<file path="src/rtl/foc_frontend_hls_deadlock_reporter_if.sv">
// Report channel of the foc_frontend deadlock reporter: a valid/ready handshake
// carrying the first confirmed deadlock record (index, mask, timestamp).
interface foc_frontend_hls_deadlock_reporter_if #(
  parameter int unsigned NUM_MON = 4
);
  logic               rpt_valid;
  logic               rpt_ready;
  logic [3:0]         rpt_idx;
  logic [NUM_MON-1:0] rpt_mask;
  logic [31:0]        rpt_time;

  // Producer side: the reporter drives the record, the consumer drives ready.
  modport master (
    output rpt_valid,
    output rpt_idx,
    output rpt_mask,
    output rpt_time,
    input  rpt_ready
  );

  modport slave (
    input  rpt_valid,
    input  rpt_idx,
    input  rpt_mask,
    input  rpt_time,
    output rpt_ready
  );
endinterface

</file>
<file path="src/rtl/foc_frontend_hls_deadlock_reporter.sv">
// Deadlock reporter for the foc_frontend monitors. Each monitor's block flag is
// filtered by a persistence counter; the first run reaching THRESH cycles is
// latched as a record (lowest index, mask snapshot, timestamp), offered once on
// the report handshake, and kept behind a sticky flag until clear.
// Optional feature macro: FOC_DEADLOCK_TIMESTAMP_EN builds the free-running
// timestamp counter and the rpt_time capture register; otherwise rpt_time is 0.
module foc_frontend_hls_deadlock_reporter #(
  parameter int unsigned NUM_MON = 4,
  parameter int unsigned THRESH  = 1024,
  parameter int unsigned CNT_W   = 16
) (
  input  logic                                     clock,
  input  logic                                     reset_n,
  input  logic [NUM_MON-1:0]                       block_sigs,
  input  logic                                     clear,
  output logic                                     dl_flag,
  foc_frontend_hls_deadlock_reporter_if.master     rpt
);

  localparam logic [CNT_W-1:0] ThreshC  = CNT_W'(THRESH);
  localparam logic [CNT_W-1:0] ThreshM1 = CNT_W'(THRESH - 1);

  typedef enum logic [1:0] {
    StWatch  = 2'd0,
    StReport = 2'd1,
    StHold   = 2'd2
  } state_e;

  state_e state_q, state_d;

  logic [CNT_W-1:0]   cnt_q [NUM_MON];
  logic [CNT_W-1:0]   cnt_d [NUM_MON];
  logic [NUM_MON-1:0] confirm_vec;
  logic               confirm_take;
  logic [3:0]         first_idx;

  logic               dl_flag_q, dl_flag_d;
  logic               valid_q, valid_d;
  logic [3:0]         idx_q, idx_d;
  logic [NUM_MON-1:0] mask_q, mask_d;

  // A monitor confirms on its THRESH-th consecutive asserted cycle.
  always_comb begin
    confirm_vec = '0;
    for (int i = 0; i < int'(NUM_MON); i++) begin
      confirm_vec[i] = (state_q == StWatch) && block_sigs[i] && (cnt_q[i] == ThreshM1);
    end
  end

  // Clear wins over a same-cycle confirm: the record is simply not taken.
  assign confirm_take = (|confirm_vec) && !clear;

  // Lowest confirming index wins a tie.
  always_comb begin
    first_idx = 4'd0;
    for (int i = int'(NUM_MON) - 1; i >= 0; i--) begin
      if (confirm_vec[i]) first_idx = 4'(i);
    end
  end

  // Persistence counters: count while asserted in WATCH, else held at zero.
  always_comb begin
    for (int i = 0; i < int'(NUM_MON); i++) begin
      cnt_d[i] = cnt_q[i];
      if (clear || (state_q != StWatch) || (|confirm_vec) || !block_sigs[i]) begin
        cnt_d[i] = '0;
      end else if (cnt_q[i] != ThreshC) begin
        cnt_d[i] = cnt_q[i] + 1'b1;
      end
    end
  end

  // Counter registers.
  always_ff @(posedge clock or negedge reset_n) begin
    if (!reset_n) begin
      for (int i = 0; i < int'(NUM_MON); i++) cnt_q[i] <= '0;
    end else begin
      for (int i = 0; i < int'(NUM_MON); i++) cnt_q[i] <= cnt_d[i];
    end
  end

  // Next-state and record logic; clear overrides everything.
  always_comb begin
    state_d   = state_q;
    dl_flag_d = dl_flag_q;
    valid_d   = valid_q;
    idx_d     = idx_q;
    mask_d    = mask_q;
    if (clear) begin
      state_d   = StWatch;
      dl_flag_d = 1'b0;
      valid_d   = 1'b0;
      idx_d     = 4'd0;
      mask_d    = '0;
    end else begin
      unique case (state_q)
        StWatch: begin
          if (confirm_take) begin
            state_d   = StReport;
            dl_flag_d = 1'b1;
            valid_d   = 1'b1;
            idx_d     = first_idx;
            mask_d    = block_sigs;
          end
        end
        StReport: begin
          if (rpt.rpt_ready) begin
            state_d = StHold;
            valid_d = 1'b0;
          end
        end
        StHold: begin
          state_d = StHold;
        end
        default: begin
          state_d = StWatch;
          valid_d = 1'b0;
        end
      endcase
    end
  end

  // State and record registers.
  always_ff @(posedge clock or negedge reset_n) begin
    if (!reset_n) begin
      state_q   <= StWatch;
      dl_flag_q <= 1'b0;
      valid_q   <= 1'b0;
      idx_q     <= 4'd0;
      mask_q    <= '0;
    end else begin
      state_q   <= state_d;
      dl_flag_q <= dl_flag_d;
      valid_q   <= valid_d;
      idx_q     <= idx_d;
      mask_q    <= mask_d;
    end
  end

`ifdef FOC_DEADLOCK_TIMESTAMP_EN
  logic [31:0] ts_q;
  logic [31:0] time_q;

  // Free-running cycle counter since reset, saturating; clear leaves it alone.
  always_ff @(posedge clock or negedge reset_n) begin
    if (!reset_n) begin
      ts_q <= '0;
    end else if (ts_q != 32'hFFFF_FFFF) begin
      ts_q <= ts_q + 32'd1;
    end
  end

  // Timestamp captured on the confirming edge; survives clear.
  always_ff @(posedge clock or negedge reset_n) begin
    if (!reset_n) begin
      time_q <= '0;
    end else if (confirm_take) begin
      time_q <= ts_q;
    end
  end

  assign rpt.rpt_time = time_q;
`else
  assign rpt.rpt_time = 32'd0;
`endif

  assign dl_flag       = dl_flag_q;
  assign rpt.rpt_valid = valid_q;
  assign rpt.rpt_idx   = idx_q;
  assign rpt.rpt_mask  = mask_q;

endmodule

</file>
<file path="src/flat_wrapper.sv">
// flat-port wrapper written by rule: the top's interface ports become plain ports
module foc_frontend_hls_deadlock_reporter_flat 
#(
  parameter int unsigned NUM_MON = 4,
  parameter int unsigned THRESH  = 1024,
  parameter int unsigned CNT_W   = 16
)
  (clock, reset_n, block_sigs, clear, dl_flag, rpt_rpt_valid, rpt_rpt_idx, rpt_rpt_mask, rpt_rpt_time, rpt_rpt_ready);
  foc_frontend_hls_deadlock_reporter_if #(.NUM_MON(NUM_MON)) rpt_i ();
  input  logic clock;
  input  logic reset_n;
  input  logic [NUM_MON-1:0] block_sigs;
  input  logic clear;
  output logic dl_flag;
  output wire logic [$bits(rpt_i.rpt_valid)-1:0] rpt_rpt_valid;
  output wire logic [$bits(rpt_i.rpt_idx)-1:0] rpt_rpt_idx;
  output wire logic [$bits(rpt_i.rpt_mask)-1:0] rpt_rpt_mask;
  output wire logic [$bits(rpt_i.rpt_time)-1:0] rpt_rpt_time;
  input wire logic [$bits(rpt_i.rpt_ready)-1:0] rpt_rpt_ready;
  assign rpt_rpt_valid = rpt_i.rpt_valid;
  assign rpt_rpt_idx = rpt_i.rpt_idx;
  assign rpt_rpt_mask = rpt_i.rpt_mask;
  assign rpt_rpt_time = rpt_i.rpt_time;
  assign rpt_i.rpt_ready = rpt_rpt_ready;
  foc_frontend_hls_deadlock_reporter #(.NUM_MON(NUM_MON), .THRESH(THRESH), .CNT_W(CNT_W)) u_core (.clock(clock), .reset_n(reset_n), .block_sigs(block_sigs), .clear(clear), .dl_flag(dl_flag), .rpt(rpt_i));
endmodule
</file>
<file path="config.mk">
export PLATFORM = asap7
export DESIGN_NAME = foc_frontend_hls_deadlock_reporter_flat
export DESIGN_NICKNAME = d
export VERILOG_FILES = /design/src/rtl/foc_frontend_hls_deadlock_reporter_if.sv /design/src/rtl/foc_frontend_hls_deadlock_reporter.sv /design/src/flat_wrapper.sv
export SDC_FILE = /design/constraint.sdc
export NUM_CORES = 1
export LEC_CHECK = 0
export ABC_AREA = 1
export BUFFER_PORTS_ARGS = -buffer_cell BUFx2_ASAP7_75t_R
export CAP_MARGIN = 20
export CORE_MARGIN = 1.2
export CORE_UTILIZATION = 50
export CORNER = WC
export CTS_CLUSTER_DIAMETER = 10
export DETAILED_ROUTE_END_ITERATION = 8
export GPL_TIMING_DRIVEN = 0
export PLACE_DENSITY = 0.71
export SLEW_MARGIN = 40
export SYNTH_ARGS = -nofsm -noshare
export SYNTH_HDL_FRONTEND = slang
export SYNTH_SLANG_ARGS = --single-unit
</file>
<file path="constraint.sdc">
# times in ps, capacitances in fF
create_clock -name clock -period 820 [get_ports clock]
set_input_delay 82 -clock clock [delete_from_list [all_inputs] [get_ports clock]]
set_output_delay 82 -clock clock [all_outputs]
set_load 3 [all_outputs]
</file>
### Word level (Yosys, flattened, before mapping)

Index checks and enable logic that the tools add are counted.
W data, S select, Z words.

* register bits: 76
* input bits: 8
* output and inout bits: 42
* logic and storage cells: 86

* add/sub/neg operators: 4
* equality and inequality tests: 13
* mux-type cells: 28
* reduce and logical (&&, ||, !) cells: 32

Operators with widths (number)
* $mux W16: 8
* $add A16 B1 Y16 const B: 4
* $eq A16 B10 Y1 const B: 4
* $ne A16 B11 Y1 const B: 4
* $mux W4: 6
* $mux W2: 7
* $reduce_bool A2 Y1: 7
* $logic_and A1 B1 Y1: 9
* $logic_or A1 B1 Y1: 6
* $pmux W2 S3: 1
* $logic_not A1 Y1: 5
* $mux W1: 5
* $reduce_and A2 Y1: 2
* $reduce_or A4 Y1: 1
* $ne A3 B2 Y1 const B: 1
* $ne A3 B3 Y1 const B: 1
* $pmux W1 S3: 1
* $reduce_and A3 Y1: 1
* $eq A2 B1 Y1 const B: 1
* $eq A2 B2 Y1 const B: 1
* $logic_not A2 Y1: 1
* $ne A2 B2 Y1 const B: 1

### Depth between registers and ports, before layout

Gate-level depths: netlist of run 1.

* depth after elaboration: 10
* mapped depth: 11
* depth with buffers taken out: 10

### Worst setup path after synthesis of run 1

No wires, ideal clock.

* path kind: register to register
* start: reg u_core.cnt_q[0] (netlist name)
* end: reg u_core.cnt_q[10] (netlist name)
* library setup time: 34.8 ps
* arrival: 446.0 ps
* data required time: 785.2 ps
* path slack: 339.2 ps
* cell stages (with the launch flop): 12
* path buffers: 2
* period minus slack after synthesis: 480.8 ps
* cell sequence: DFFASRHQNx1 NOR2x2 NAND2x2 NOR2x2 NAND2x2 NOR2x2 NOR2x2 NAND2x2 OR3x1 BUFx6f BUFx12f NOR2x2

* cells in the longest elaborated chain, start to end: 6
* elaborated cells on any way between the ends: 10
* those cells by class: add/sub: 1; eq/ne: 2; mux: 2; reduce/logical: 5

Ends and longest elaborated chain
* from (decl): RTL line foc_frontend_hls_deadlock_reporter.sv:31 `logic [CNT_W-1:0] cnt_q [NUM_MON];`
* branches (longest 6 deep; another with $add A16 B1 Y16)

Several ways; the timed one is not identified. The select of a mux whose other input is x is not followed.
A chain may end at the register's enable or synchronous reset.

### Final worst setup path of run 1

* start: reg u_core.cnt_q[0] (netlist name)
* end: reg u_core.cnt_q[19] (netlist name)

* cells in the longest elaborated chain, start to end: 6
* elaborated cells on any way between the ends: 7
* those cells by class: eq/ne: 1; mux: 1; reduce/logical: 5

Ends and longest elaborated chain
* $eq A16 B10 Y1 (*): RTL line foc_frontend_hls_deadlock_reporter.sv:46 `confirm_vec[i] = (state_q == StWatch) && block_sigs[i] && (cnt_q[i] == ThreshM1);`
* $logic_and A1 B1 Y1 (*): RTL line foc_frontend_hls_deadlock_reporter.sv:46
* $reduce_or A4 Y1 (*): RTL line foc_frontend_hls_deadlock_reporter.sv:65 `if (clear || (state_q != StWatch) || (|confirm_vec) || !block_sigs[i]) begin`
* $logic_or A1 B1 Y1 (*) (2 in series): RTL line foc_frontend_hls_deadlock_reporter.sv:65
* $mux W16 / $reduce_bool A2 Y1 (equally long branches)

Mark *: on every way between the ends. The rest lies on a longest branch, timed or not.

==> flow_metrics.py, run 1 <==
metrics = {
    "status": {
        "status": "finished, final reports clean",
    },
    "final_layout": {
        "antenna_cells": 0,
        "mostFrequentLayoutCells": "74 x DFFASRHQNx1, 74 x TIEHIx1, 57 x INVx1",
        "nFillCells": 687,
        "drive_gt1_frac": 0.326,
        "final_cells": 683,
        "nets": 602,
        "syn_to_final_growth_pct": 16.4,
    },
    "cts": {
        "postCtsSetupBuffers": 0,
        "cts.sinks": 74,
        "h-tree-depth": 3,
        "cts_inserted_buffers": 9,
        "clk_latency_ps": 93,
        "clk_pin_slew_ps": 35,
        "clockBufferDepth": 2,
        "root_buffer": "BUFx4",
        "cts_tree": "built",
    },
    "floorplanning": {
        "io_pins": 50,
        "row_count": 42,
        "core_region_area_um2": 132,
        "start_util": 0.517,
        "dieHeight_um": 14.1,
        "dieArea_um2": 198,
        "die_w_um": 14.1,
    },
    "timing": {
        "drv_slew": 0,
        "period_minus_slack_ps": 517,
        "timing.slew.headroom": 0.614,
        "setup_viol": 0,
        "hold_viol_final": 0,
        "fin_skew_ps": 6.87,
        "fin_tns_setup_ps": 0,
        "worst_pin_slew_ps": 123,
        "period_share": 0.631,
        "rsz0062_at_grt": "no",
        "max_freq_ghz": 1.93,
    },
    "route": {
        "drtAntennaViolNets": 0,
        "drt_iter0_drc": 96,
        "drc": 0,
        "wl_per_cell_um": 1.45,
        "first_pass_iters": 4,
        "viasPerCell": 5.68,
        "vias": 3882,
        "routed_wl_um": 990,
    },
    "synth": {
        "ys_seq_elements": 74,
        "seq_area_frac_synth": 0.412,
        "netlist_instances": 457,
        "synth_cell_types": 31,
        "ys_warn_count": 1,
        "netlist_area_um2": 68.1,
        "syn_area_per_cell_um2": 0.149,
    },
    "placed_design": {
        "dp.final_hpwl_um": 758,
        "dp_cells": 664,
        "io_buffers": 15,
        "place_congestion": 0.540,
    },
    "grt": {
        "grt_max_degree": 36,
        "grt_remaining_overflow": 0,
        "grt.total_usage": 0.0656,
        "grt_pass1_wl_mm": 1.69,
        "grt_pass1_vias": 3813,
    },
    "setup_path": {
        "r2r_slack_ps": 303,
        "required_ps": 883,
        "cp-start-kind": "flop",
        "critPathArrivalTime_ps": 580,
        "critPathLaunch": "u_core.cnt_q[0]",
        "worstPathMaxFanout": 10,
        "endpoint_kind": "flop",
        "crit_type": "flop to flop",
        "rr_startpoint": "u_core.cnt_q[0]",
    },
    "flow_run": {
        "drv_cap": 0,
    },
    "pwr": {
        "total_power_mw": 0.129,
        "leakagePower_nw": 863,
        "p_per_area_nw_per_um2": 1630,
        "vdd_drop_max_mv": 0.642,
    },
    "worst_hold_path": {
        "min_path_type": "primary input to flop",
        "min-delay-start": "block_sigs[2]",
    },
}
layer usage:
layer  GRT usage  wire, µm  vias to the layer above
M7             0         0                        -
M6             0         0                        0
M5        0.0280        40                        0
M4        0.0183        64                       40
M3         0.134       492                      137
M2         0.141       393                     2165
M1             -         -                     1540
path summary, 6_finish.rpt:
check	endpoint	cells past startpoint
max	u_core.cnt_q[19]	11
min	u_core.rpt.rpt_mask[2]	3
max reg2reg	u_core.cnt_q[19]	11
min reg2reg	u_core.rpt.rpt_mask[3]	1
max in group asynchronous	u_core.cnt_q[59]	4
min in group asynchronous	u_core.cnt_q[47]	3
flip-flops by register name (all words and copies together), names as in the netlist:
| name | flops |
|---|---|
| u_core.cnt_q | 64 |
| u_core.dl_flag | 1 |
| u_core.rpt.rpt_idx | 2 |
| u_core.rpt.rpt_mask | 4 |
| u_core.rpt.rpt_valid | 1 |
| u_core.state_q | 2 |
kinds of logic after synthesis:
family / Yosys count / synth area share
compound gates: 28 / 0.0454
xor+xnor: 46 / 0.108
simple gates: 207 / 0.334
buf+inv: 100 / 0.0985
other cells: 2 / 0.00129
flops: 74 / 0.412
repair_timing:
action | 4_1_cts | 5_1_grt
hold buffers | 3 | 0
hold endpoints to repair | 11 | 0
gates resized for setup | 0 | 0
cell type report:
| cell class | instances | area (µm²) | share of cell area |
|---|---|---|---|
| flip-flops and latches | 74 | 28.1 | 0.354 |
| plain buffers | 42 | 4.11 | 0.0519 |
| repair buffers | 20 | 2.03 | 0.0256 |
| clock buffers | 14 | 1.88 | 0.0237 |
| tie cells | 108 | 4.72 | 0.0596 |
| well taps | 84 | 2.45 | 0.0309 |
| inverters | 58 | 2.60 | 0.0328 |
| multi-input cells | 281 | 33.2 | 0.419 |
| clock inverters | 2 | 0.160 | 0.00202 |
cells in the mapped netlist:
cell type	n	area, µm²
OAI21x1	7	0.816
INVx5	1	0.102
AOI21x1	1	0.117
BUFx6f	4	0.583
TIEHIx1	1	0.0437
AO22x1	1	0.131
AND2x2	4	0.350
NOR2x1	55	4.81
OR2x2	3	0.262
NOR2x2	48	7.00
OR4x1	2	0.204
BUFx2	34	2.48
NOR3x1	3	0.481
AO21x1	9	0.787
NAND3x1	4	0.642
INVx1	57	2.49
AND2x4	3	0.437
AND4x1	7	0.714
NAND2x1	40	3.50
NAND2x2	4	0.583
TIELOx1	1	0.0437
DFFASRHQNx1	74	28.1
OAI22x1	5	0.729
XNOR2x2	14	2.25
XOR2x2	32	5.13
AND5x1	6	0.700
OR3x1	13	1.14
AND3x1	12	1.05
BUFx12f	4	1.05
NAND3x2	3	0.875
OA21x2	5	0.510
where the power goes:
part	switching [mW]	internal (mW)	leakage (nW)	total (mW)
Clock	0.0293	0.0346	36.7	0.0640
Sequential	0.000635	0.0460	134	0.0468
Combinational	0.0116	0.00629	692	0.0186
per-stage QoR:
step	setup slack, ps	utilization	area, µm²	hold slack (ps)
3_3_place_gp	307	0.579	76.2	84.6
6_report	303	0.602	79.2	22.3
2_1_floorplan	339	-	72.7	53.8
3_5_place_dp	302	0.584	77.0	77.8
4_1_cts	298	0.602	79.2	19.0
5_1_grt	281	0.602	79.2	16.7
critical path, stage by stage, from the launching register on:
cell and delay (ps):
DFFASRHQNx1 116, NOR2x2 41, NAND2x2 36, NOR2x2 24, NAND2x2 36, NOR2x2 31
NOR2x2 25, NAND2x2 30, OR3x1 53, BUFx6f 37, BUFx12f 38, NOR2x2 15
Power figures use the tool's default switching activity.
==> run 2, diff against run 1 <==
- PLACE_DENSITY: 0.71 -> 0.73
- clock period: 820 -> 470 ps (I/O delays scaled with it)
==> flow_metrics.py, run 2 (synthesis results as in run 1) <==
metrics = {
    "status": {
        "status": "finished, violations left",
        "violations": "negative setup slack",
    },
    "grt": {
        "grt_pass1_wl_mm": 1.77,
        "grt.total_usage": 0.0692,
        "grt_pass1_vias": 3899,
        "grt_remaining_overflow": 0,
        "grt_max_degree": 30,
    },
    "worst_hold_path": {
        "min_path_type": "primary input to asynchronous set/reset pin",
    },
    "pwr": {
        "p_int_mw": 0.158,
        "leakagePower_nw": 1020,
        "total_power_mw": 0.232,
        "p_per_area_nw_per_um2": 2670,
        "switchingPower_mw": 0.0733,
        "clkPwrFrac": 0.475,
        "combPwrFrac": 0.175,
        "switching_share": 0.316,
        "vdd_drop_max_mv": 1.25,
        "seq_power_share": 0.350,
    },
    "timing": {
        "fin_skew_ps": 6.93,
        "whs_ps": 8.29,
        "hold_viol_final": 0,
        "period_share": 1.00,
        "drv_slew": 0,
        "period_minus_slack_ps": 470,
        "setup_slack_ps": -0.361,
        "worst_pin_slew_ps": 139,
        "timing.slew.headroom": 0.566,
        "fin_tns_setup_ps": -0.361,
        "rsz0062_at_grt": "yes",
        "setup_viol": 1,
        "max_freq_ghz": 2.13,
    },
    "setup_path": {
        "endpoint_kind": "flop",
        "rr_startpoint": "u_core.cnt_q[37]",
        "crit_chain": "NOR3x1 -> NAND3x2 -> NOR2x1 -> NOR2x2 -> NAND2x2 -> OR3x1 -> BUFx6f -> BUFx12f -> NOR2x2",
        "critPathArrivalTime_ps": 533,
        "crit_type": "flop to flop",
        "path_delay_family": "simple AND/OR/NAND/NOR gates",
        "rr_endpoint": "u_core.cnt_q[23]",
        "cp-start-kind": "flop",
        "slowest_stage": "DFFASRHQNx1",
        "required_ps": 533,
        "r2r_slack_ps": -0.4,
        "reg2reg_depth": 9,
        "crit_buf_inv": 2,
        "worstPathMaxFanout": 6,
        "crit_top_cell": "NOR2x2",
        "worst-path-stages": 9,
        "max_stage_delay_ps": 113,
    },
    "route": {
        "wl_m3_um": 564,
        "routed.top_layer": "M5",
        "wl_per_cell_um": 1.44,
        "m2_length_um": 409,
        "wl_m4_um": 78,
        "drtAntennaViolNets": 0,
        "first_pass_iters": 4,
        "vias": 4212,
        "viasPerCell": 5.59,
        "routed_wl_mm": 1.09,
        "drc": 0,
        "drt_iter0_drc": 47,
    },
    "final_layout": {
        "layout_commonest_cell": "BUFx2",
        "nets": 672,
        "largest_register_ffs": 64,
        "syn_to_final_growth_pct": 27.7,
        "nFillCells": 643,
        "drive_gt1_frac": 0.422,
        "fin_area_um2": 86.9,
        "register_area_um2": 28.1,
        "mostFrequentLayoutCells": "107 x BUFx2, 74 x DFFASRHQNx1, 74 x TIEHIx1",
        "antenna_cells": 0,
        "multi_input_area_um2": 34.1,
        "top_register": "u_core.cnt_q",
    },
    "placed_design": {
        "place_ws_ps": -44.1,
        "place_congestion": 0.519,
        "io_buffers": 15,
        "dp.final_hpwl_um": 761,
        "placed_cell_area_um2": 76.8,
    },
    "cts": {
        "cts_inserted_buffers": 9,
        "h-tree-depth": 3,
        "root_buffer": "BUFx4",
        "clk_pin_slew_ps": 36,
        "cts_tree": "built",
        "cts.sinks": 74,
        "clockBufferDepth": 2,
        "clk_latency_ps": 93,
    },
    "floorplanning": {
        "io_pins": 50,
        "die_w_um": 14.1,
        "core_region_area_um2": 132,
        "dieArea_um2": 198,
        "dieHeight_um": 14.1,
        "start_util": 0.517,
        "row_count": 42,
    },
    "flow_run": {
        "drv_cap": 0,
    },
}
run 2: cell count changes in the layout (fill, tap and decap cells not counted), sizes merged:
cell  before  now
BUF       76  148
INV       60   58
run 2: repair_timing:
item / CTS / global route
resized for setup: 14 / 22
pin swaps: 8 / 17
hold endpoints to repair: 35 / 1
gates cloned: 4 / 0
setup endpoints to repair: 66 / 67
hold buffers: 8 / 1
setup buffers: 27 / 33
run 2: layout make-up:
type	instances	area share
plain buffers	42	0.0473
clock buffers	16	0.0230
inverters	58	0.0300
multi-input cells	281	0.393
flip-flops and latches	74	0.323
well taps	84	0.0282
tie cells	108	0.0544
repair buffers	90	0.101
run 2: worst max-delay path by stage:
| stage | slack (ps) | to | startpoint |
|---|---|---|---|
| 2_1_floorplan | -9 | u_core.cnt_q[10] | u_core.cnt_q[0] |
| 3_3_place_gp | -40 | u_core.cnt_q[40] | u_core.cnt_q[48] |
| 3_5_place_dp | -44 | u_core.cnt_q[41] | u_core.cnt_q[0] |
| 4_1_cts | -4 | u_core.cnt_q[44] | u_core.state_q[1] |
| 5_1_grt | -14 | u_core.cnt_q[43] | u_core.state_q[1] |
| 6_report | -0.4 | u_core.cnt_q[23] | u_core.cnt_q[37] |
run 2: metrics by stage:
stage / std cells / util
after floorplan: 563 / -
after global placement: 662 / 0.579
after detailed placement: 664 / 0.584
after CTS: 719 / 0.630
after global routing: 753 / 0.660
final: 753 / 0.660
run 2: power groups by stage:
stage | Combinational, mW | Sequential (mW) | Clock [mW]
finish | 0.0406 | 0.0812 | 0.110
global route | 0.0428 | 0.0812 | 0.117
detailed placement | 0.0310 | 0.0841 | 0
CTS | 0.0376 | 0.0812 | 0.111
global placement | 0.0297 | 0.0841 | 0
floorplan | 0.0248 | 0.0840 | 0
run 2: per-layer routing:
| layer | vias up | track usage |
|---|---|---|
| M6 | 0 | 0 |
| M7 | - | 0 |
| M5 | 0 | 0.0284 |
| M2 | 2306 | 0.149 |
| M3 | 182 | 0.142 |
| M1 | 1680 | - |
| M4 | 44 | 0.0204 |
run 2: worst reg2reg max path: cells and delay by family, from the launching register on:
family | cells | stage delay, ps
buffers and inverters | 2 | 70
flip-flops | 1 | 113
AND/OR/NAND/NOR | 7 | 257
==> run 3, diff against run 2 <==
- SETUP_SLACK_MARGIN: unset -> 30.0
==> flow_metrics.py, run 3 (synthesis results as in run 1) <==
metrics = {
    "pwr": {
        "switching_share": 0.316,
        "p_per_area_nw_per_um2": 2640,
        "p_int_mw": 0.155,
        "switchingPower_mw": 0.0719,
        "seq_power_share": 0.357,
        "clkPwrFrac": 0.467,
        "leakagePower_nw": 1010,
        "combPwrFrac": 0.176,
        "vdd_drop_max_mv": 1.64,
        "total_power_mw": 0.228,
    },
    "final_layout": {
        "nets": 666,
        "layout_commonest_cell": "BUFx2",
        "top_register": "u_core.cnt_q",
        "drive_gt1_frac": 0.421,
        "largest_register_ffs": 64,
        "syn_to_final_growth_pct": 26.6,
        "antenna_cells": 0,
        "mostFrequentLayoutCells": "100 x BUFx2, 74 x DFFASRHQNx1, 74 x TIEHIx1",
    },
    "route": {
        "routed.top_layer": "M5",
        "wl_m3_um": 559,
        "first_pass_iters": 2,
        "routed_wl_mm": 1.08,
        "drt_iter0_drc": 53,
        "viasPerCell": 5.57,
        "vias": 4158,
        "wl_m4_um": 75,
        "wl_per_cell_um": 1.44,
        "drtAntennaViolNets": 0,
        "drc": 0,
        "m2_length_um": 398,
    },
    "status": {
        "violations": "negative setup slack",
        "status": "finished, violations left",
    },
    "grt": {
        "grt.total_usage": 0.0712,
        "grt_pass1_vias": 3948,
        "grt_remaining_overflow": 0,
        "grt_max_degree": 34,
        "grt_pass1_wl_mm": 1.81,
    },
    "setup_path": {
        "endpoint_kind": "flop",
        "cp-start-kind": "flop",
        "required_ps": 533,
        "critPathArrivalTime_ps": 538,
        "max_stage_delay_ps": 111,
        "worstPathMaxFanout": 8,
        "crit_type": "flop to flop",
        "crit_top_cell": "NOR2x2",
        "slowest_stage": "DFFASRHQNx1",
        "crit_chain": "NAND2x2 -> NOR2x1 -> NAND3x1 -> NOR2x2 -> NOR2x2 -> NAND2x2 -> OR3x1 -> BUFx6f -> BUFx12f -> NOR2x2",
    },
    "flow_run": {
        "drv_cap": 0,
    },
    "timing": {
        "setup_viol": 48,
        "timing.slew.headroom": 0.599,
        "fin_skew_ps": 7.21,
        "period_minus_slack_ps": 475,
        "setup_slack_ps": -4.97,
        "period_share": 1.01,
        "drv_slew": 0,
        "hold_viol_final": 0,
        "max_freq_ghz": 2.11,
        "rsz0062_at_grt": "yes",
        "worst_pin_slew_ps": 128,
    },
    "floorplanning": {
        "core_region_area_um2": 132,
        "die_w_um": 14.1,
        "start_util": 0.517,
        "dieArea_um2": 198,
        "row_count": 42,
        "io_pins": 50,
        "dieHeight_um": 14.1,
    },
    "cts": {
        "clk_pin_slew_ps": 34,
        "cts_inserted_buffers": 9,
        "clk_latency_ps": 92,
        "cts_tree": "built",
        "cts.sinks": 74,
        "root_buffer": "BUFx4",
        "clockBufferDepth": 2,
        "h-tree-depth": 3,
    },
    "placed_design": {
        "place_ws_ps": -43.7,
        "io_buffers": 15,
        "dp.final_hpwl_um": 770,
        "place_congestion": 0.521,
    },
    "worst_hold_path": {
        "min_path_type": "primary input to flop",
    },
}
## run 3: stage by stage
| stage | cells | cell area (µm²) | hold slack [ps] | util | setup TNS, ps |
|---|---|---|---|---|---|
| finish | 747 | 86.1 | 6.84 | 0.654 | -134 |
| global route | 747 | 86.1 | 1.09 | 0.654 | -1075 |
| CTS | 723 | 83.5 | 2.13 | 0.635 | -377 |
| detailed placement | 664 | 76.9 | 47.0 | 0.584 | -1795 |
| global placement | 662 | 76.2 | 88.4 | 0.579 | -1476 |
| floorplan | 563 | 72.7 | 18.8 | - | -346 |
## run 3: power by group through the flow
stage	logic, mW	registers, mW	clock network, mW
2_1_floorplan	0.0248	0.0840	0
3_3_place_gp	0.0297	0.0841	0
3_5_place_dp	0.0312	0.0841	0
4_1_cts	0.0381	0.0813	0.108
5_1_grt	0.0423	0.0813	0.112
6_report	0.0401	0.0813	0.106
## run 3: worst paths after layout
check | startpoint | to | slack [ps] | depth (start not counted)
setup / recovery | u_core.state_q[1] | u_core.cnt_q[59] | -5 | 10
hold / removal | clear | u_core.state_q[1] | 7 | 3
setup reg to reg | u_core.state_q[1] | u_core.cnt_q[59] | -5 | 10
hold reg to reg | u_core.rpt.rpt_mask[0] | u_core.rpt.rpt_mask[0] | 87 | 1
max in group asynchronous | reset_n | u_core.cnt_q[20] | 385 | 4
min in group asynchronous | reset_n | u_core.cnt_q[6] | 14 | 4
## run 3: timing repair
item / in CTS / in global routing
pin swaps: 15 / 10
gates resized for setup: 22 / 18
hold buffers: 8 / 0
setup buffers: 31 / 24
endpoints found under the setup margin: 70 / 71
hold endpoints to repair: 79 / 0
gates cloned: 4 / 0
## run 3: layer usage
| metal | up-vias | global-route usage |
|---|---|---|
| M7 | - | 0 |
| M2 | 2268 | 0.156 |
| M4 | 43 | 0.0185 |
| M6 | 0 | 0 |
| M1 | 1668 | - |
| M5 | 0 | 0.0314 |
| M3 | 179 | 0.143 |
## run 3: layout make-up
| cell class | instances | area, µm² |
|---|---|---|
| Multi-Input combinational cell | 281 | 34.1 |
| Buffer | 42 | 4.11 |
| Tap cell | 84 | 2.45 |
| Inverter | 58 | 2.67 |
| Sequential cell | 74 | 28.1 |
| Clock buffer | 16 | 1.92 |
| Timing Repair Buffer | 84 | 8.12 |
| Fill cell | 671 | 45.5 |
| Tie cell | 108 | 4.72 |
## run 3: critical path: cells and delay by family, from the launching register on
kind / cells / cell delay (ps)
AND/OR/NAND/NOR: 8 / 262
buffers and inverters: 2 / 68
flip-flops: 1 / 111
